## src/rtl/coin_acceptor_if.sv

```systemverilog
// Sensor-side and controller-side signals of coin_acceptor, bundled for port use.
// The tally signal exists only when COIN_TALLY_EN is defined.
interface coin_acceptor_if;
  logic       coin_in_5;
  logic       coin_in_10;
  logic       coin;
  logic       coin_reject;
  logic [3:0] pending;
  logic       busy;
`ifdef COIN_TALLY_EN
  logic [15:0] tally;

  modport master (output coin_in_5, coin_in_10,
                  input  coin, coin_reject, pending, busy, tally);
  modport slave  (input  coin_in_5, coin_in_10,
                  output coin, coin_reject, pending, busy, tally);
`else
  modport master (output coin_in_5, coin_in_10,
                  input  coin, coin_reject, pending, busy);
  modport slave  (input  coin_in_5, coin_in_10,
                  output coin, coin_reject, pending, busy);
`endif
endinterface

```

## src/rtl/coin_acceptor.sv

```systemverilog
// Coin-slot front end: synchronise, debounce, buffer credit and emit spaced 5-unit pulses.
// Optional feature macro: COIN_TALLY_EN adds a saturating 16-bit accepted-value tally.
module coin_acceptor #(
  parameter int DEBOUNCE_CYCLES = 16,
  parameter int PULSE_GAP       = 4,
  parameter int MAX_PENDING     = 6
) (
  input  logic           clk,
  input  logic           reset,
  coin_acceptor_if.slave bus
);
  localparam logic [1:0] S_IDLE  = 2'd0;
  localparam logic [1:0] S_PULSE = 2'd1;
  localparam logic [1:0] S_GAP   = 2'd2;

  localparam logic [7:0] DB_LAST  = 8'(DEBOUNCE_CYCLES - 1);
  localparam logic [3:0] GAP_LOAD = 4'(PULSE_GAP);
  localparam logic [4:0] MAX_P    = 5'(MAX_PENDING);

  // Bit 0 is the 5-unit slot, bit 1 the 10-unit slot.
  logic [1:0] w_raw;
  logic [1:0] r_sync1;
  logic [1:0] r_sync2;
  logic [1:0] r_level;
  logic [1:0] r_level_d;
  logic [1:0] r_rise;
  logic [7:0] r_db_cnt [2];

  logic [1:0] r_state;
  logic [3:0] r_gap_cnt;
  logic [3:0] r_pending;
  logic       r_coin;
  logic       r_reject;

  logic       w_dec;
  logic [4:0] w_base;
  logic [4:0] w_after10;
  logic [3:0] w_next;
  logic       w_acc10;
  logic       w_acc5;
  logic       w_reject;

  assign w_raw = {bus.coin_in_10, bus.coin_in_5};

  // NOTE: sequential state uses non-blocking assignments so every flop samples pre-edge values.
  always_ff @(posedge clk) begin
    if (reset) begin
      r_sync1   <= '0;
      r_sync2   <= '0;
      r_level   <= '0;
      r_level_d <= '0;
      r_rise    <= '0;
      for (int i = 0; i < 2; i++) r_db_cnt[i] <= '0;
    end else begin
      r_sync1   <= w_raw;
      r_sync2   <= r_sync1;
      r_level_d <= r_level;
      r_rise    <= r_level & ~r_level_d;
      for (int i = 0; i < 2; i++) begin
        if (r_sync2[i] == r_level[i]) begin
          r_db_cnt[i] <= '0;
        end else if (r_db_cnt[i] == DB_LAST) begin
          r_level[i]  <= ~r_level[i];
          r_db_cnt[i] <= '0;
        end else begin
          r_db_cnt[i] <= r_db_cnt[i] + 8'd1;
        end
      end
    end
  end

  // The 10-coin claims buffer space first; the 5-coin sees what is left.
  // NOTE: every signal gets a value on every path through always_comb, so no latch is inferred.
  always_comb begin
    w_dec     = (r_state == S_IDLE) && (r_pending != 4'd0);
    w_base    = {1'b0, r_pending} - {4'd0, w_dec};
    w_acc10   = r_rise[1] && ((w_base + 5'd2) <= MAX_P);
    w_after10 = w_base + (w_acc10 ? 5'd2 : 5'd0);
    w_acc5    = r_rise[0] && ((w_after10 + 5'd1) <= MAX_P);
    w_next    = 4'(w_after10 + {4'd0, w_acc5});
    w_reject  = (r_rise[1] && !w_acc10) || (r_rise[0] && !w_acc5);
  end

  always_ff @(posedge clk) begin
    if (reset) begin
      r_state   <= S_IDLE;
      r_gap_cnt <= '0;
      r_pending <= '0;
      r_coin    <= 1'b0;
      r_reject  <= 1'b0;
    end else begin
      r_pending <= w_next;
      r_reject  <= w_reject;
      r_coin    <= 1'b0;
      case (r_state)
        S_IDLE: begin
          if (w_dec) begin
            r_state <= S_PULSE;
            r_coin  <= 1'b1;
          end
        end
        S_PULSE: begin
          r_state   <= S_GAP;
          r_gap_cnt <= GAP_LOAD;
        end
        S_GAP: begin
          if (r_gap_cnt <= 4'd1) r_state <= S_IDLE;
          else                   r_gap_cnt <= r_gap_cnt - 4'd1;
        end
        default: r_state <= S_IDLE;
      endcase
    end
  end

`ifdef COIN_TALLY_EN
  logic [15:0] r_tally;
  logic [3:0]  w_units;
  logic [16:0] w_tally_sum;

  always_comb begin
    w_units     = (w_acc10 ? 4'd10 : 4'd0) + (w_acc5 ? 4'd5 : 4'd0);
    w_tally_sum = {1'b0, r_tally} + {13'd0, w_units};
  end

  always_ff @(posedge clk) begin
    if (reset)               r_tally <= '0;
    else if (w_tally_sum[16]) r_tally <= 16'hFFFF;
    else                     r_tally <= w_tally_sum[15:0];
  end

  assign bus.tally = r_tally;
`endif

  assign bus.coin        = r_coin;
  assign bus.coin_reject = r_reject;
  assign bus.pending     = r_pending;
  assign bus.busy        = (r_pending != 4'd0) || (r_state != S_IDLE);
endmodule

```

## src/flat_wrapper.sv

```systemverilog
// flat-port wrapper written by rule: the top's interface ports become plain ports
module coin_acceptor_flat 
#(
  parameter int DEBOUNCE_CYCLES = 16,
  parameter int PULSE_GAP       = 4,
  parameter int MAX_PENDING     = 6
)
  (clk, reset, bus_coin_in_5, bus_coin_in_10, bus_coin, bus_coin_reject, bus_pending, bus_busy);
  coin_acceptor_if bus_i ();
  input  logic clk;
  input  logic reset;
  input wire logic [$bits(bus_i.coin_in_5)-1:0] bus_coin_in_5;
  input wire logic [$bits(bus_i.coin_in_10)-1:0] bus_coin_in_10;
  output wire logic [$bits(bus_i.coin)-1:0] bus_coin;
  output wire logic [$bits(bus_i.coin_reject)-1:0] bus_coin_reject;
  output wire logic [$bits(bus_i.pending)-1:0] bus_pending;
  output wire logic [$bits(bus_i.busy)-1:0] bus_busy;
  assign bus_i.coin_in_5 = bus_coin_in_5;
  assign bus_i.coin_in_10 = bus_coin_in_10;
  assign bus_coin = bus_i.coin;
  assign bus_coin_reject = bus_i.coin_reject;
  assign bus_pending = bus_i.pending;
  assign bus_busy = bus_i.busy;
  coin_acceptor #(.DEBOUNCE_CYCLES(DEBOUNCE_CYCLES), .PULSE_GAP(PULSE_GAP), .MAX_PENDING(MAX_PENDING)) u_core (.clk(clk), .reset(reset), .bus(bus_i));
endmodule
```

## config.mk

```make
export PLATFORM = ihp-sg13g2
export DESIGN_NAME = coin_acceptor_flat
export DESIGN_NICKNAME = d
export VERILOG_FILES = /design/src/rtl/coin_acceptor_if.sv /design/src/rtl/coin_acceptor.sv /design/src/flat_wrapper.sv
export SDC_FILE = /design/constraint.sdc
export NUM_CORES = 1
export LEC_CHECK = 0
export ABC_AREA = 1
export ABC_CLOCK_PERIOD_IN_PS = 1320
export BUFFER_PORTS_ARGS = -buffer_cell sg13g2_buf_4
export CORE_MARGIN = 22
export CORE_UTILIZATION = 50
export CTS_CLUSTER_DIAMETER = 60
export CTS_CLUSTER_SIZE = 7
export DETAILED_ROUTE_END_ITERATION = 10
export PLACE_DENSITY_LB_ADDON = 0.05
export SKIP_LAST_GASP = 1
export SYNTH_ARGS = -nofsm -noshare
export SYNTH_HDL_FRONTEND = slang
export SYNTH_SLANG_ARGS = --single-unit
export TNS_END_PERCENT = 50
```

## constraint.sdc

```tcl
create_clock -name clk -period 1.32 [get_ports clk]
set_clock_uncertainty 0.1 [all_clocks]
set_input_delay 0.066 -clock clk [delete_from_list [all_inputs] [get_ports clk]]
set_output_delay 0.066 -clock clk [all_outputs]
set_load 0.02 [all_outputs]
```

Word level (Yosys, flattened, before mapping)
Memories as Yosys holds them, arrays and structs flattened.
Cells that the tools add are included.
Widths: inputs -> output; s select.
{"block": "word_totals", "regBits": 22, "ramBits": 16, "output_inout_bits": 7, "elab_cells": 100, "input_bits": 4, "n_memories": 1}
{"block": "op_classes", "n_eq_ne": 9, "n_addsub": 8, "n_lt_le_gt_ge": 3, "muxes": 37, "n_bitwise": 13, "reduce_logical": 18}
{"name": "u_core.r_db_cnt", "words": 2, "word_bits": 8, "rd": 2, "rd_clocked_by_memory_dff": 0, "write_ports": 2, "line": "coin_acceptor.sv:27", "rtl": "logic [7:0] r_db_cnt [2];"}
{"operator": "$mux 8", "count": 6}
{"operator": "$mux 1", "count": 25}
{"operator": "$add 8x1->8 const B", "count": 2}
{"operator": "$eq 8x4->1 const B", "count": 2}
{"operator": "$le 5x3->1 const B", "count": 2}
{"operator": "$pmux 4 s2", "count": 1}
{"operator": "$reduce_and 2->1", "count": 4}
{"operator": "$mux 2", "count": 3}
{"operator": "$or 1x1->1", "count": 6}
{"operator": "$pmux 2 s3", "count": 1}
{"operator": "$add 5x1->5 const B", "count": 1}
{"operator": "$add 5x2->5", "count": 1}
{"operator": "$add 5x2->5 const B", "count": 1}
{"operator": "$logic_and 1x1->1", "count": 5}
{"operator": "$not 1->1", "count": 5}
{"operator": "$sub 4x1->5", "count": 1}
{"operator": "$add 4x1->4", "count": 1}
{"operator": "$le 4x1->1 const B", "count": 1}
{"operator": "$mux 4", "count": 1}
{"operator": "$ne 2x1->1 const B", "count": 2}
{"operator": "$reduce_bool 2->1", "count": 2}
{"operator": "$reduce_bool 4->1", "count": 1}
{"operator": "$sub 4x1->4 const B", "count": 1}
{"operator": "$and 2x2->2", "count": 1}
{"operator": "other kinds (9)", "count": 12}

Longest topological paths before layout
Gate-level depths: netlist of the first run.
{"block": "logic_depth", "ltp_word": 14, "mapped_depth": 13, "mapped_depth_nobuf": 13}

Least setup slack after synthesis of the first run
OpenSTA, ideal clock, no wires.
{"block": "synth_timing", "kind": "reg2reg", "startpoint": "register u_core.r_pending[3], in the netlist u_core.bus.pending[3]", "endpoint": "register u_core.r_pending[1], in the netlist u_core.bus.pending[1]", "arrival_time_ns": 0.937, "setup_slack_ns": 0.165, "path_buffers": 0, "path_stages_with_launch": 14, "cell_sequence": "dfrbpq_1 > inv_1 > nand2_1 > nand3_1 > nand2_1 > nand2_2 > nand2_2 > nand2_2 > nand2_1 > nand3_1 > nand2_2 > nor2b_2 > nor2b_1 > nor2_2"}
{"block": "synth_via", "elab_chain_cells": 12}
{"element": "start, declared", "line": "coin_acceptor.sv:31", "rtl": "logic [3:0] r_pending;"}
{"element": "start signal, assigned", "line": "coin_acceptor.sv:92", "rtl": "r_pending <= w_next;"}
{"element": "$reduce_bool 4->1", "line": "coin_acceptor.sv:75", "rtl": "w_dec = (r_state == S_IDLE) && (r_pending != 4'd0);"}
{"element": "$logic_and 1x1->1", "line": "coin_acceptor.sv:75"}
{"element": "$sub 4x1->5 (*)", "line": "coin_acceptor.sv:76", "rtl": "w_base = {1'b0, r_pending} - {4'd0, w_dec};"}
{"element": "$add 5x2->5", "line": "coin_acceptor.sv:77", "rtl": "w_acc10 = r_rise[1] && ((w_base + 5'd2) <= MAX_P);"}
{"element": "$le 5x3->1", "line": "coin_acceptor.sv:77"}
{"element": "$logic_and 1x1->1", "line": "coin_acceptor.sv:77"}
{"element": "$mux 2", "line": "coin_acceptor.sv:78", "rtl": "w_after10 = w_base + (w_acc10 ? 5'd2 : 5'd0);"}
{"element": "$add 5x2->5 (*)", "line": "coin_acceptor.sv:78"}
{"element": "$add 5x1->5", "line": "coin_acceptor.sv:79", "rtl": "w_acc5 = r_rise[0] && ((w_after10 + 5'd1) <= MAX_P);"}
{"element": "$le 5x3->1", "line": "coin_acceptor.sv:79"}
{"element": "$logic_and 1x1->1", "line": "coin_acceptor.sv:79"}
{"element": "$add 4x1->4 (*)", "line": "coin_acceptor.sv:80", "rtl": "w_next = 4'(w_after10 + {4'd0, w_acc5});"}
Every way passes the cells marked *; elsewhere a longest branch is shown, timed or not.
A chain may end at the register's enable or synchronous reset.

Final worst setup path of the first run
{"block": "layout_timing", "startpoint": "register u_core.r_state[1]", "endpoint": "register u_core.r_pending[1], in the netlist u_core.bus.pending[1]"}
{"block": "layout_via", "elab_chain_cells": 12}
{"element": "start, declared", "line": "coin_acceptor.sv:29", "rtl": "logic [1:0] r_state;"}
{"element": "start signal, assigned", "line": "coin_acceptor.sv:86", "rtl": "r_state <= S_IDLE;"}
{"element": "start signal, assigned", "line": "coin_acceptor.sv:98", "rtl": "r_state <= S_PULSE;"}
{"element": "start signal, assigned", "line": "coin_acceptor.sv:103", "rtl": "r_state <= S_GAP;"}
{"element": "$logic_not 2->1 (*)", "line": "coin_acceptor.sv:75"}
{"element": "$logic_and 1x1->1 (*)", "line": "coin_acceptor.sv:75"}
{"element": "$sub 4x1->5 (*)", "line": "coin_acceptor.sv:76"}
{"element": "$add 5x2->5", "line": "coin_acceptor.sv:77"}
{"element": "$le 5x3->1", "line": "coin_acceptor.sv:77"}
{"element": "$logic_and 1x1->1", "line": "coin_acceptor.sv:77"}
{"element": "$mux 2", "line": "coin_acceptor.sv:78"}
{"element": "$add 5x2->5 (*)", "line": "coin_acceptor.sv:78"}
{"element": "$add 5x1->5", "line": "coin_acceptor.sv:79"}
{"element": "$le 5x3->1", "line": "coin_acceptor.sv:79"}
{"element": "$logic_and 1x1->1", "line": "coin_acceptor.sv:79"}
{"element": "$add 4x1->4 (*)", "line": "coin_acceptor.sv:80"}
Marks and branches as above.

==> results of run 1 <==
==> per-layer routing <==
layer   global-route usage (%)  up-vias  part of all wire, %
Metal1                       -      775                    -
Metal2                    11.6      579                   57
Metal3                    7.05       22                   40
Metal4                   0.213        0                  2.9
Metal5                       0        -                    0
==> synthesized netlist by cell type, drive strengths merged <==
| master | instances |
|---|---|
| nand4 | 2 |
| buf | 3 |
| xnor2 | 1 |
| xor2 | 1 |
| nor2 | 30 |
| a221oi | 1 |
| nor2b | 9 |
| tiehi | 1 |
| and2 | 2 |
| inv | 31 |
| o21ai | 6 |
| nand3 | 8 |
| dfrbpq | 38 |
| nand2b | 1 |
| a21oi | 7 |
| nand2 | 34 |
| nor4 | 2 |
| nor3 | 22 |
==> kinds of logic after synthesis <==
group | after synthesis | share of synthesized area (%)
DFF | 38 | 58.9
xor gates and xnor gates | 2 | 0.919
AOI/OAI and AO/OA | 14 | 4.19
and+or+nand+nor | 110 | 29.3
other | 1 | 0.230
buffers and inverters | 34 | 6.43
==> metrics by stage <==
step,power [mW],hold slack (ps),cells,util [%]
after floorplan,1.61,56.1,236,-
after global placement,1.61,121,246,59.5
after detailed placement,1.62,125,246,59.5
after global routing,2.17,152,277,65.8
final,2.10,139,277,65.8
after CTS,2.12,142,270,63.9
==> path summary, 6_finish.rpt <==
check	from	endpoint	cells past startpoint
hold / removal	u_core.r_level_d[1]	u_core.r_rise[1]	1
hold reg to reg	u_core.r_level_d[1]	u_core.r_rise[1]	1
setup reg to reg	u_core.r_state[1]	u_core.bus.pending[1]	10
setup / recovery	u_core.r_state[1]	u_core.bus.pending[1]	10
==> sequential cells by signal, summed over array words and instances, names as in the netlist <==
register and cells:
u_core.r_db_cnt 16, u_core.bus.pending 4, u_core.r_gap_cnt 4, u_core.r_level 2, u_core.r_level_d 2, u_core.r_rise 2, u_core.r_state 2, u_core.r_sync1 2
u_core.r_sync2 2, u_core.bus.coin 1, u_core.bus.coin_reject 1
==> power by group through the flow <==
stage | registers [mW] | clock network, mW | logic (mW)
floorplan | 1.58 | 0 | 0.0246
global placement | 1.58 | 0 | 0.0321
detailed placement | 1.58 | 0 | 0.0327
CTS | 1.56 | 0.514 | 0.0383
global route | 1.56 | 0.555 | 0.0481
finish | 1.57 | 0.492 | 0.0419
==> area by class of cell <==
type / instances / area [sq um] / share of cell area (%)
Clock buffer: 9 / 131 / 3.31
Clock inverter: 2 / 10.9 / 0.276
Inverter: 31 / 176 / 4.46
Multi-Input combinational cell: 126 / 1120 / 28.3
Sequential cell: 38 / 1870 / 47.4
Tie cell: 38 / 276 / 6.99
Timing Repair Buffer: 33 / 361 / 9.16
==> worst register-to-register path, stage by stage, from the launching register on <==
cell	delay, ps
sg13g2_dfrbpq_2	190
sg13g2_nor2_2	120
sg13g2_nand3_1	130
sg13g2_o21ai_1	110
sg13g2_buf_2	140
sg13g2_nand3_1	100
sg13g2_nand3_1	80
sg13g2_nand2_2	80
sg13g2_nor2b_2	60
sg13g2_nor2b_1	50
sg13g2_nor2_2	40
==> what timing repair did <==
action	in CTS	in global routing
hold buffers	3	0
resized for setup	0	16
setup buffers	10	10
pin swaps	5	10
endpoints found under the hold margin	4	0
setup endpoints to repair	1	14
==> flow_summary.rst, run 1 <==
.. list-table::
   :header-rows: 1

   * - Metric
     - Value
   * - Cell type contributing the most total cell area after synthesis
     - sg13g2_dfrbpq_1
   * - Clock latency at the later pin of the worst-skew pair
     - 220 ps
   * - Most used cells in the layout excluding fill and tap cells
     - sg13g2_tiehi (38), sg13g2_dfrbpq_1 (33), sg13g2_inv_1 (29), sg13g2_nor2_1 (26), sg13g2_nand2_1 (24)
   * - Core area
     - ~0.0060 sq mm
   * - Yosys top cell area share
     - 58.9%
   * - Hold violation count in the final report
     - 0
   * - Global-route wire length before repair
     - between 7000 and 8000 microns
   * - Minimum clock period
     - roughly 1300 ps
   * - Post-synthesis to final-layout area growth
     - 24.8%
   * - Most Frequent Cell on Critical Path
     - sg13g2_nand3_1
   * - Floorplan die area
     - approximately 0.015 sq mm
   * - Transition at the pin with the smallest max-transition slack
     - roughly 230 ps
   * - Final setup violation count
     - 0
   * - Most common cell after layout, fill and taps aside
     - sg13g2_tiehi
   * - Count of max-cap constraint violations
     - 0
   * - Number of antenna violations at the first check in global routing
     - 0
   * - Setup CP Type
     - register to register
   * - Fillers
     - 317
   * - Crit path DAT
     - around 1300 ps
   * - Antenna diode count
     - 0
   * - Critical path data required time
     - between 1000 and 1500 ps
   * - Run status
     - finished, final reports clean
   * - Post-synthesis area per instance
     - roughly 16 sq um
   * - Die Y-Extent
     - approximately 120 microns
   * - Post-place instance area
     - 0.00356 sq mm
   * - Worst Setup Slack, final
     - around 16 ps
   * - Average wire per cell in the routed design
     - about 17 microns
   * - Post-synthesis instance area
     - 0.00316 sq mm
   * - Vias in the first global route
     - about 1,400
   * - Number of tap cells inserted
     - 0
   * - Number of library cell types mapped by synthesis
     - 24
   * - Post-Syn Instances
     - between 150 and 200
   * - Pins over their fanout limit
     - 0
   * - Remaining antenna violation count
     - 0
   * - Number of storage elements in the synthesis netlist
     - 38
   * - Sum of negative setup slack
     - 0 ps
   * - I/O pin total
     - 11
   * - Clock share of power
     - 23.4%
   * - RSZ-0062 raised after global routing
     - yes
   * - Part of the power in registers
     - between 70% and 80%
   * - Startpoint kind of the worst setup timing path
     - register
   * - Number of buffers between clock root and the deepest sink
     - 2
   * - Max Slew Vio Count
     - 0
   * - Worst Hold Class
     - register to register
   * - Clock transition at the registers of the reported paths
     - 40 ps
   * - Maximum vdd drop
     - approximately 6.2 mV
   * - Wire length the detailed router placed on Metal2
     - 2610 microns
   * - Aggregate global-route resource usage
     - between 4 and 5%
   * - Combinational power share
     - about 2.0%
   * - Via density per instance
     - between 4 and 5
   * - Slowest stage cell on the critical path
     - sg13g2_dfrbpq_2
   * - Dpl hpwl
     - 3490 microns
   * - Crit path buffers/inverters
     - 1
   * - Clock sinks
     - 38
   * - First drt pass iteration count
     - 4
   * - Num CTS Buffers
     - 9
   * - CTS H-Tree Depth
     - 3
   * - Finished Cell Area
     - slightly below 0.004 sq mm
   * - Type of element capturing the critical path
     - register
   * - Largest cells by area after synthesis
     - sg13g2_dfrbpq_1 (59%), sg13g2_nand2_1 (6.4%), sg13g2_nor3_1 (6.3%)
   * - Ratio of cells with drive above 1 in the final layout
     - 17.7%
   * - Pin count of the biggest net entering global routing
     - 9
   * - Warning count from the yosys run
     - 1
   * - Master cell of the clock root buffer
     - sg13g2_buf_4
   * - Gpl congestion
     - about 0.5
   * - GR Overflow Total
     - 0
   * - Die Width
     - between 100 and 150 microns
   * - Post-placement setup slack
     - -13.9 ps
   * - Highest net fanout along the worst path
     - 5
   * - Cell class contributing the biggest share of worst-path delay
     - simple AND/OR/NAND/NOR gates
   * - Internal reg-to-reg setup slack
     - between 15 and 20 ps
   * - Starting density of the core
     - between 50% and 60%
   * - First-iteration detailed-routing DRC count
     - 64
   * - Routed wire length on Metal3
     - ~1900 microns
   * - Power density of the placed cells
     - around 530 mW/mm^2
   * - Switching portion of total power
     - 12.7%
   * - Overall via count from detail_route
     - 1,376
   * - Stage delay of the slowest cell on the critical path
     - between 150 and 200 ps
   * - Part of the Yosys area used for sequential elements
     - a little under 60%
   * - DRC violations left
     - 0
   * - Clock tree from TritonCTS
     - built
   * - Cells along the critical path
     - nor2_2, nand3_1, o21ai_1, buf_2, nand3_1, nand3_1, nand2_2, nor2b_2, nor2b_1, nor2_2
   * - Period utilization
     - a little over nine tenths
   * - Switching power
     - ~0.27 mW
   * - Wirelength, routed
     - around 4600 microns
   * - Achievable Freq
     - about 770 MHz
   * - P_leak
     - approximately 140 nW
   * - Routed Metal4 length
     - 133 microns
   * - Rows
     - 20
   * - Total number of nets in the final design
     - 281
   * - Cell-internal power
     - 1.83 mW
   * - Number of input and output port buffers inserted
     - 10
   * - Worst slew slack as a fraction of its limit
     - between 90 and 100%
Note: power is estimated with default switching activity, not from simulation.
==> run 2, diff against run 1 <==
--- a/config.mk
+++ b/config.mk
@@ -8,8 +8,11 @@
 export ABC_AREA = 1
 export ABC_CLOCK_PERIOD_IN_PS = 1320
 export BUFFER_PORTS_ARGS = -buffer_cell sg13g2_buf_4
+export CAP_MARGIN = 20
+export CELL_PAD_IN_SITES_DETAIL_PLACEMENT = 1
+export CELL_PAD_IN_SITES_GLOBAL_PLACEMENT = 1
 export CORE_MARGIN = 22
-export CORE_UTILIZATION = 50
+export CORE_UTILIZATION = 47
 export CTS_CLUSTER_DIAMETER = 60
 export CTS_CLUSTER_SIZE = 7
 export DETAILED_ROUTE_END_ITERATION = 10
==> run 2 against run 1 <==
Compared with the run above: count of clock-buffer cells in the layout unchanged; maximum frequency up 0.55%; wire length grew 12%; worst setup slack gained 7.2 ps; critical endpoint unchanged; largest power group unchanged; highest routed layer unchanged.
==> flow_summary.rst, run 2 (synthesis results as in run 1) <==
.. list-table::
   :header-rows: 1

   * - Metric
     - Value
   * - Global-route wire length before repair
     - 8320 microns (+6.3%)
   * - Clock sinks
     - 38 (unchanged)
   * - Final setup violation count
     - 0 (unchanged)
   * - Gpl congestion
     - 0.480 (-4.5%)
   * - Startpoint kind of the worst setup timing path
     - register
   * - Number of input and output port buffers inserted
     - 10 (unchanged)
   * - Worst hold start
     - u_core.r_level_d[0]
   * - Stage delay of the slowest cell on the critical path
     - 200 ps (about the same)
   * - Total number of nets in the final design
     - 275 (-2.1%)
   * - Overall via count from detail_route
     - 1,357 (-1.4%)
   * - First-iteration detailed-routing DRC count
     - 92 (+44%)
   * - Die Width
     - 126 microns (+2.0%)
   * - Critical path data required time
     - 1320 ps (about the same)
   * - Worst slew slack as a fraction of its limit
     - 91.0% (+0.35 points)
   * - Depth of the worst hold-timing path
     - 1 (unchanged)
   * - Number of buffers between clock root and the deepest sink
     - 2 (unchanged)
   * - Highest net fanout along the worst path
     - 5 (unchanged)
   * - Crit path DAT
     - 1300 ps (about the same)
   * - DRC violations left
     - 0 (unchanged)
   * - I/O pin total
     - 11 (unchanged)
   * - Achievable Freq
     - 771 MHz (+0.55%)
   * - Footprint of the flip-flops and latches
     - 0.00187 sq mm (-0.19%)
   * - Most used cells in the layout excluding fill and tap cells
     - sg13g2_tiehi (38), sg13g2_dfrbpq_1 (35), sg13g2_inv_1 (30), sg13g2_nand2_1 (26), sg13g2_nor2_1 (25)
   * - Dpl hpwl
     - 3840 microns (+10%)
   * - Clock transition at the registers of the reported paths
     - 40 ps (about the same)
   * - Vias in the first global route
     - 1,449 (+3.6%)
   * - Setup CP Type
     - register to register
   * - Ratio of cells with drive above 1 in the final layout
     - 16.2% (-1.5 points)
   * - Num CTS Buffers
     - 9 (unchanged)
   * - Hold violation count in the final report
     - 0 (unchanged)
   * - Pins over their fanout limit
     - 0 (unchanged)
   * - Multi-input gate area in the final layout
     - 0.00112 sq mm (+0.32%)
   * - Rows
     - 21 (+5.0%)
   * - Routed wire length on Metal3
     - 1950 microns (+5.3%)
   * - GR Overflow Total
     - 0 (unchanged)
   * - Die Y-Extent
     - 126 microns (+2.0%)
   * - P_leak
     - 150 nW (+3.9%)
   * - Minimum clock period
     - 1300 ps (-7.16 ps)
   * - Pin count of the biggest net entering global routing
     - 9 (unchanged)
   * - Antenna diode count
     - 0 (unchanged)
   * - Master cell of the clock root buffer
     - sg13g2_buf_4
   * - Finished Cell Area
     - 0.00389 sq mm (-1.3%)
   * - Register containing the most flip-flops in the final layout
     - u_core.r_db_cnt
   * - Sum of negative setup slack
     - 0 ps (unchanged)
   * - Number of antenna violations at the first check in global routing
     - 0 (unchanged)
   * - Slowest stage cell on the critical path
     - sg13g2_dfrbpq_2
   * - Most common cell after layout, fill and taps aside
     - sg13g2_tiehi
   * - Run status
     - finished, final reports clean
   * - Wirelength, routed
     - 5150 microns (+12%)
   * - Via density per instance
     - 5.01 (+0.80%)
   * - Type of element capturing the critical path
     - register
   * - Floorplan die area
     - 0.0159 sq mm (+4.1%)
   * - Number of tap cells inserted
     - 0 (unchanged)
   * - Max Slew Vio Count
     - 0 (unchanged)
   * - R2r endpoint
     - u_core.bus.pending[1]
   * - Clock tree from TritonCTS
     - built
   * - Clock latency at the later pin of the worst-skew pair
     - 220 ps (about the same)
   * - RSZ-0062 raised after global routing
     - yes
   * - Internal reg-to-reg setup slack
     - 20 ps (about the same)
   * - Cell class contributing the biggest share of worst-path delay
     - simple AND/OR/NAND/NOR gates
   * - Count of max-cap constraint violations
     - 0 (unchanged)
   * - Worst Hold Class
     - register to register
   * - Cells along the critical path
     - nor2_2, nand3_1, nand2_1, nand2_2, nand2_2, nand3_1, nand3_1, nand2_2, nor2b_2, nor2b_2, nor2_2
   * - Remaining antenna violation count
     - 0 (unchanged)
   * - Fillers
     - 448 (+41%)
   * - Post-place instance area
     - 0.00356 sq mm (unchanged)
   * - Transition at the pin with the smallest max-transition slack
     - 225 ps (-8.69 ps)
   * - Crit path buffers/inverters
     - 0 (-1)
   * - Starting density of the core
     - 48.8% (-4.0 points)
   * - Routed Metal4 length
     - 73 microns (-45%)
   * - First drt pass iteration count
     - 4 (unchanged)
   * - Startpoint of the most critical register-to-register path
     - u_core.r_state[0]
   * - Post-synthesis to final-layout area growth
     - 23.2%
   * - Worst Hold End
     - u_core.r_rise[0]
   * - Wire length the detailed router placed on Metal2
     - 3130 microns (+20%)
   * - Period utilization
     - 98.2% (-0.54 points)
   * - CTS H-Tree Depth
     - 3 (unchanged)
   * - Placed insts
     - 246 (unchanged)
   * - Post-layout instance count excluding filler cells
     - 271 (-2.2%)
   * - Maximum vdd drop
     - 6.55 mV (+5.4%)
   * - Flip-flop count of the largest register after layout
     - 16 (unchanged)
   * - Average wire per cell in the routed design
     - 19.0 microns (+15%)
   * - Power density of the placed cells
     - 543 mW/mm^2 (+1.9%)
   * - Depth of the worst register-to-register path
     - 11 (+1)
   * - Core area
     - 0.00648 sq mm (+8.2%)
   * - Aggregate global-route resource usage
     - 4.65% (+0.084 points)
==> run 2: metal layers <==
layer	part of all wire, %	GRT usage [%]
Metal3	38	6.98
Metal4	1.4	0.149
Metal2	61	12.1
Metal5	0	0
==> run 2: where the power goes <==
group	total, mW	switching (mW)	internal [mW]
combinational	0.0435	0.0274	0.0161
clock	0.505	0.250	0.254
sequential	1.56	0.00213	1.56
==> run 2: layout make-up <==
cell class / instances / area share [%]
clock buffers: 9 / 3.36
clock inverters: 2 / 0.280
flip-flops and latches: 38 / 48.0
repair buffers: 27 / 8.02
tie cells: 38 / 7.09
inverters: 31 / 4.48
multi-input cells: 126 / 28.8
==> run 2: through the flow <==
step	hold WS (ps)	util [%]	total power, mW	setup slack [ps]
after floorplan	56.1	-	1.61	165
after global placement	115	55.0	1.61	107
after detailed placement	123	55.0	1.62	46.4
after CTS	138	58.1	2.13	3.34
after global routing	154	60.1	2.18	-66.8
final	136	60.1	2.11	23.1
==> run 2: worst max path at each step <==
stage               slack [ps]  cells past startpoint             startpoint                     to
floorplan                  160                     13  u_core.bus.pending[3]  u_core.bus.pending[1]
global placement           110                     11      u_core.r_state[0]  u_core.bus.pending[1]
detailed placement          50                     10  u_core.r_db_cnt[1][0]  u_core.r_db_cnt[1][7]
CTS                          3                     11      u_core.r_state[0]  u_core.bus.pending[1]
global route               -70                     11  u_core.bus.pending[1]  u_core.bus.pending[1]
finish                      20                     11      u_core.r_state[0]  u_core.bus.pending[1]
==> run 2: repair_timing <==
| item | in CTS | in global routing |
|---|---|---|
| resized for setup | 0 | 12 |
| setup endpoints to repair | 1 | 21 |
| hold buffers | 3 | 0 |
| pin swaps | 0 | 10 |
| endpoints found under the hold margin | 6 | 0 |
| setup buffers | 1 | 10 |
==> run 3, diff against run 2 <==
--- a/config.mk
+++ b/config.mk
@@ -6,7 +6,7 @@
 export NUM_CORES = 1
 export LEC_CHECK = 0
 export ABC_AREA = 1
-export ABC_CLOCK_PERIOD_IN_PS = 1320
+export ABC_CLOCK_PERIOD_IN_PS = 1200
 export BUFFER_PORTS_ARGS = -buffer_cell sg13g2_buf_4
 export CAP_MARGIN = 20
 export CELL_PAD_IN_SITES_DETAIL_PLACEMENT = 1
@@ -17,7 +17,6 @@
 export CTS_CLUSTER_SIZE = 7
 export DETAILED_ROUTE_END_ITERATION = 10
 export PLACE_DENSITY_LB_ADDON = 0.05
-export SKIP_LAST_GASP = 1
 export SYNTH_ARGS = -nofsm -noshare
 export SYNTH_HDL_FRONTEND = slang
 export SYNTH_SLANG_ARGS = --single-unit
==> constraint.sdc (replaced) <==
create_clock -name clk -period 1.2 [get_ports clk]
set_clock_uncertainty 0.1 [all_clocks]
set_input_delay 0.06 -clock clk [delete_from_list [all_inputs] [get_ports clk]]
set_output_delay 0.06 -clock clk [all_outputs]
set_load 0.02 [all_outputs]
==> run 3 against run 2 <==
Compared with the run above: the run now ends with negative setup slack unresolved; count of clock-buffer cells in the layout is the same; via count grew 5.1%; non-clock buffer count grew 9; flip-flop and latch count is the same; critical path depth is the same; die area is the same.
==> flow_summary.rst, run 3 (synthesis results as in run 1) <==
.. list-table::
   :header-rows: 1

   * - Metric
     - Value
   * - Clock latency at the later pin of the worst-skew pair
     - 220 ps (about the same)
   * - Pins over their fanout limit
     - 0 (unchanged)
   * - Number of tap cells inserted
     - 0 (unchanged)
   * - Part of the power in registers
     - 74.1% (about the same)
   * - Total number of nets in the final design
     - 284 (+3.3%)
   * - GR Overflow Total
     - 0 (unchanged)
   * - Worst Setup Slack, final
     - -113 ps (-136 ps)
   * - Count of max-cap constraint violations
     - 0 (unchanged)
   * - I/O pin total
     - 11 (unchanged)
   * - Master cell of the clock root buffer
     - sg13g2_buf_4
   * - Startpoint kind of the worst setup timing path
     - register
   * - Post-place instance area
     - 0.00359 sq mm (+0.81%)
   * - Crit path DAT
     - 1310 ps (about the same)
   * - Critical path data required time
     - 1200 ps (-120 ps)
   * - Clock transition at the registers of the reported paths
     - 40 ps (about the same)
   * - Transition at the pin with the smallest max-transition slack
     - 215 ps (-10.3 ps)
   * - Sum of negative setup slack
     - -325 ps (-325 ps)
   * - Rows
     - 21 (unchanged)
   * - Hold violation count in the final report
     - 0 (unchanged)
   * - RSZ-0062 raised after global routing
     - yes
   * - Number of input and output port buffers inserted
     - 10 (unchanged)
   * - Gpl congestion
     - 0.489 (+1.9%)
   * - Max Slew Vio Count
     - 0 (unchanged)
   * - Clock share of power
     - 23.8% (about the same)
   * - Post-placement setup slack
     - -113 ps (-159 ps)
   * - Clock tree from TritonCTS
     - built
   * - Vias in the first global route
     - 1,480 (+2.1%)
   * - Multi-input gate area in the final layout
     - 0.00117 sq mm (+4.7%)
   * - Slowest stage cell on the critical path
     - sg13g2_dfrbpq_2
   * - Most common cell after layout, fill and taps aside
     - sg13g2_tiehi
   * - Global-route wire length before repair
     - 8630 microns (+3.7%)
   * - Num CTS Buffers
     - 9 (unchanged)
   * - Wirelength, routed
     - 5500 microns (+6.8%)
   * - Type of element capturing the critical path
     - register
   * - Fillers
     - 446 (-0.45%)
   * - Flip-flop count of the largest register after layout
     - 16 (unchanged)
   * - Failing checks
     - negative setup slack
   * - Floorplan die area
     - 0.0159 sq mm (unchanged)
   * - Via density per instance
     - 5.09 (+1.7%)
   * - Post-synthesis to final-layout area growth
     - 28.0%
   * - Register containing the most flip-flops in the final layout
     - u_core.r_db_cnt
   * - First-iteration detailed-routing DRC count
     - 44 (-52%)
   * - Footprint of the flip-flops and latches
     - 0.00188 sq mm (+0.49%)
   * - Run status
     - finished, violations left
   * - Cells along the critical path
     - nor2_2, nand3_1, nand2_1, nand2_2, nand2_2, nand3_1, nand3_1, nand2_2, nor2b_2, nor2b_1, nor2_2
   * - Number of buffers between clock root and the deepest sink
     - 2 (unchanged)
   * - Worst slew slack as a fraction of its limit
     - 91.4% (+0.41 points)
   * - Maximum vdd drop
     - 6.22 mV (-5.1%)
   * - Clock sinks
     - 38 (unchanged)
   * - Ratio of cells with drive above 1 in the final layout
     - 23.6% (+7.3 points)
   * - Starting density of the core
     - 48.8% (unchanged)
   * - Die Y-Extent
     - 126 microns (unchanged)
   * - Period utilization
     - 109% (+11 points)
   * - First drt pass iteration count
     - 4 (unchanged)
   * - Achievable Freq
     - 762 MHz (-1.2%)
   * - Switching portion of total power
     - 13.2% (-0.051 points)
   * - Switching power
     - 0.307 mW (+9.5%)
   * - Cell-internal power
     - 2.02 mW (+10%)
   * - Setup CP Type
     - register to register
   * - Aggregate global-route resource usage
     - 4.89% (+0.24 points)
   * - P_leak
     - 140 nW (-6.6%)
   * - Power density of the placed cells
     - 575 mW/mm^2 (+5.9%)
   * - Most used cells in the layout excluding fill and tap cells
     - sg13g2_tiehi (38), sg13g2_dfrbpq_1 (30), sg13g2_inv_1 (25), sg13g2_nor2_1 (25), sg13g2_buf_1 (22)
   * - Overall via count from detail_route
     - 1,426 (+5.1%)
   * - Core area
     - 0.00648 sq mm (unchanged)
   * - Highest net fanout along the worst path
     - 5 (unchanged)
   * - Die Width
     - 126 microns (unchanged)
   * - Antenna diode count
     - 0 (unchanged)
   * - Pin count of the biggest net entering global routing
     - 9 (unchanged)
   * - Finished Cell Area
     - 0.00404 sq mm (+3.9%)
   * - Remaining antenna violation count
     - 0 (unchanged)
   * - Final setup violation count
     - 4 (+4)
   * - DRC violations left
     - 0 (unchanged)
   * - Minimum clock period
     - 1310 ps (+15.9 ps)
   * - Number of antenna violations at the first check in global routing
     - 0 (unchanged)
   * - CTS H-Tree Depth
     - 3 (unchanged)
   * - Stage delay of the slowest cell on the critical path
     - 190 ps (about the same)
   * - Combinational power share
     - 2.0% (about the same)
   * - Average wire per cell in the routed design
     - 19.7 microns (+3.4%)
   * - Worst Hold Class
     - register to register
   * - Dpl hpwl
     - 4000 microns (+4.1%)
-- run 3: cell count changes in the layout (fill, tap and decap cells not counted), sizes merged --
cell | before | now
buf | 33 | 42
-- run 3: worst max-delay path, delay by kind of cell, from the launching register on --
family / cells / cell delay, ps
DFF: 1 / 190
and+or+nand+nor: 11 / 900
-- run 3: repair_timing --
item / in CTS / in global routing
pin swaps: 6 / 13
gates resized for setup: 9 / 30
setup buffers: 9 / 10
hold buffers: 3 / 0
endpoints found under the setup margin: 12 / 21
endpoints found under the hold margin: 4 / 0
-- run 3: layout make-up --
class	count	share of cell area, %
Sequential cell	38	46.4
Clock buffer	9	3.23
Clock inverter	2	0.269
Multi-Input combinational cell	126	29.0
Timing Repair Buffer	36	9.34
Inverter	31	4.89
Tie cell	38	6.82
-- run 3: stage by stage --
stage	instances	hold slack, ps	power, mW	utilization, %
3_3_place_gp	250	114	1.78	55.5
2_1_floorplan	236	50.1	1.77	-
5_1_grt	280	152	2.39	62.4
3_5_place_dp	250	118	1.78	55.5
4_1_cts	273	140	2.33	59.8
6_report	280	137	2.32	62.4
-- run 3: worst paths after layout --
path / endpoint / depth (start not counted) / slack [ps] / from
min reg2reg: u_core.r_rise[1] / 1 / 140 / u_core.r_level_d[1]
max: u_core.bus.pending[1] / 11 / -110 / u_core.r_state[1]
min: u_core.r_rise[1] / 1 / 140 / u_core.r_level_d[1]
max reg2reg: u_core.bus.pending[1] / 11 / -110 / u_core.r_state[1]
-- run 3: layer usage --
metal   vias to the layer above  track usage, %  wire, microns
Metal1                      784               -              -
Metal3                       26            6.64           1990
Metal5                        -               0              0
Metal4                        0          0.0894            128
Metal2                      616            13.8           3390
-- run 3: power by group through the flow --
stage               sequential [mW]  combinational, mW  clock [mW]
floorplan                      1.74             0.0271           0
global placement               1.74             0.0356           0
detailed placement             1.74             0.0368           0
CTS                            1.72             0.0431       0.571
global route                   1.72             0.0532       0.618
finish                         1.72             0.0468       0.554
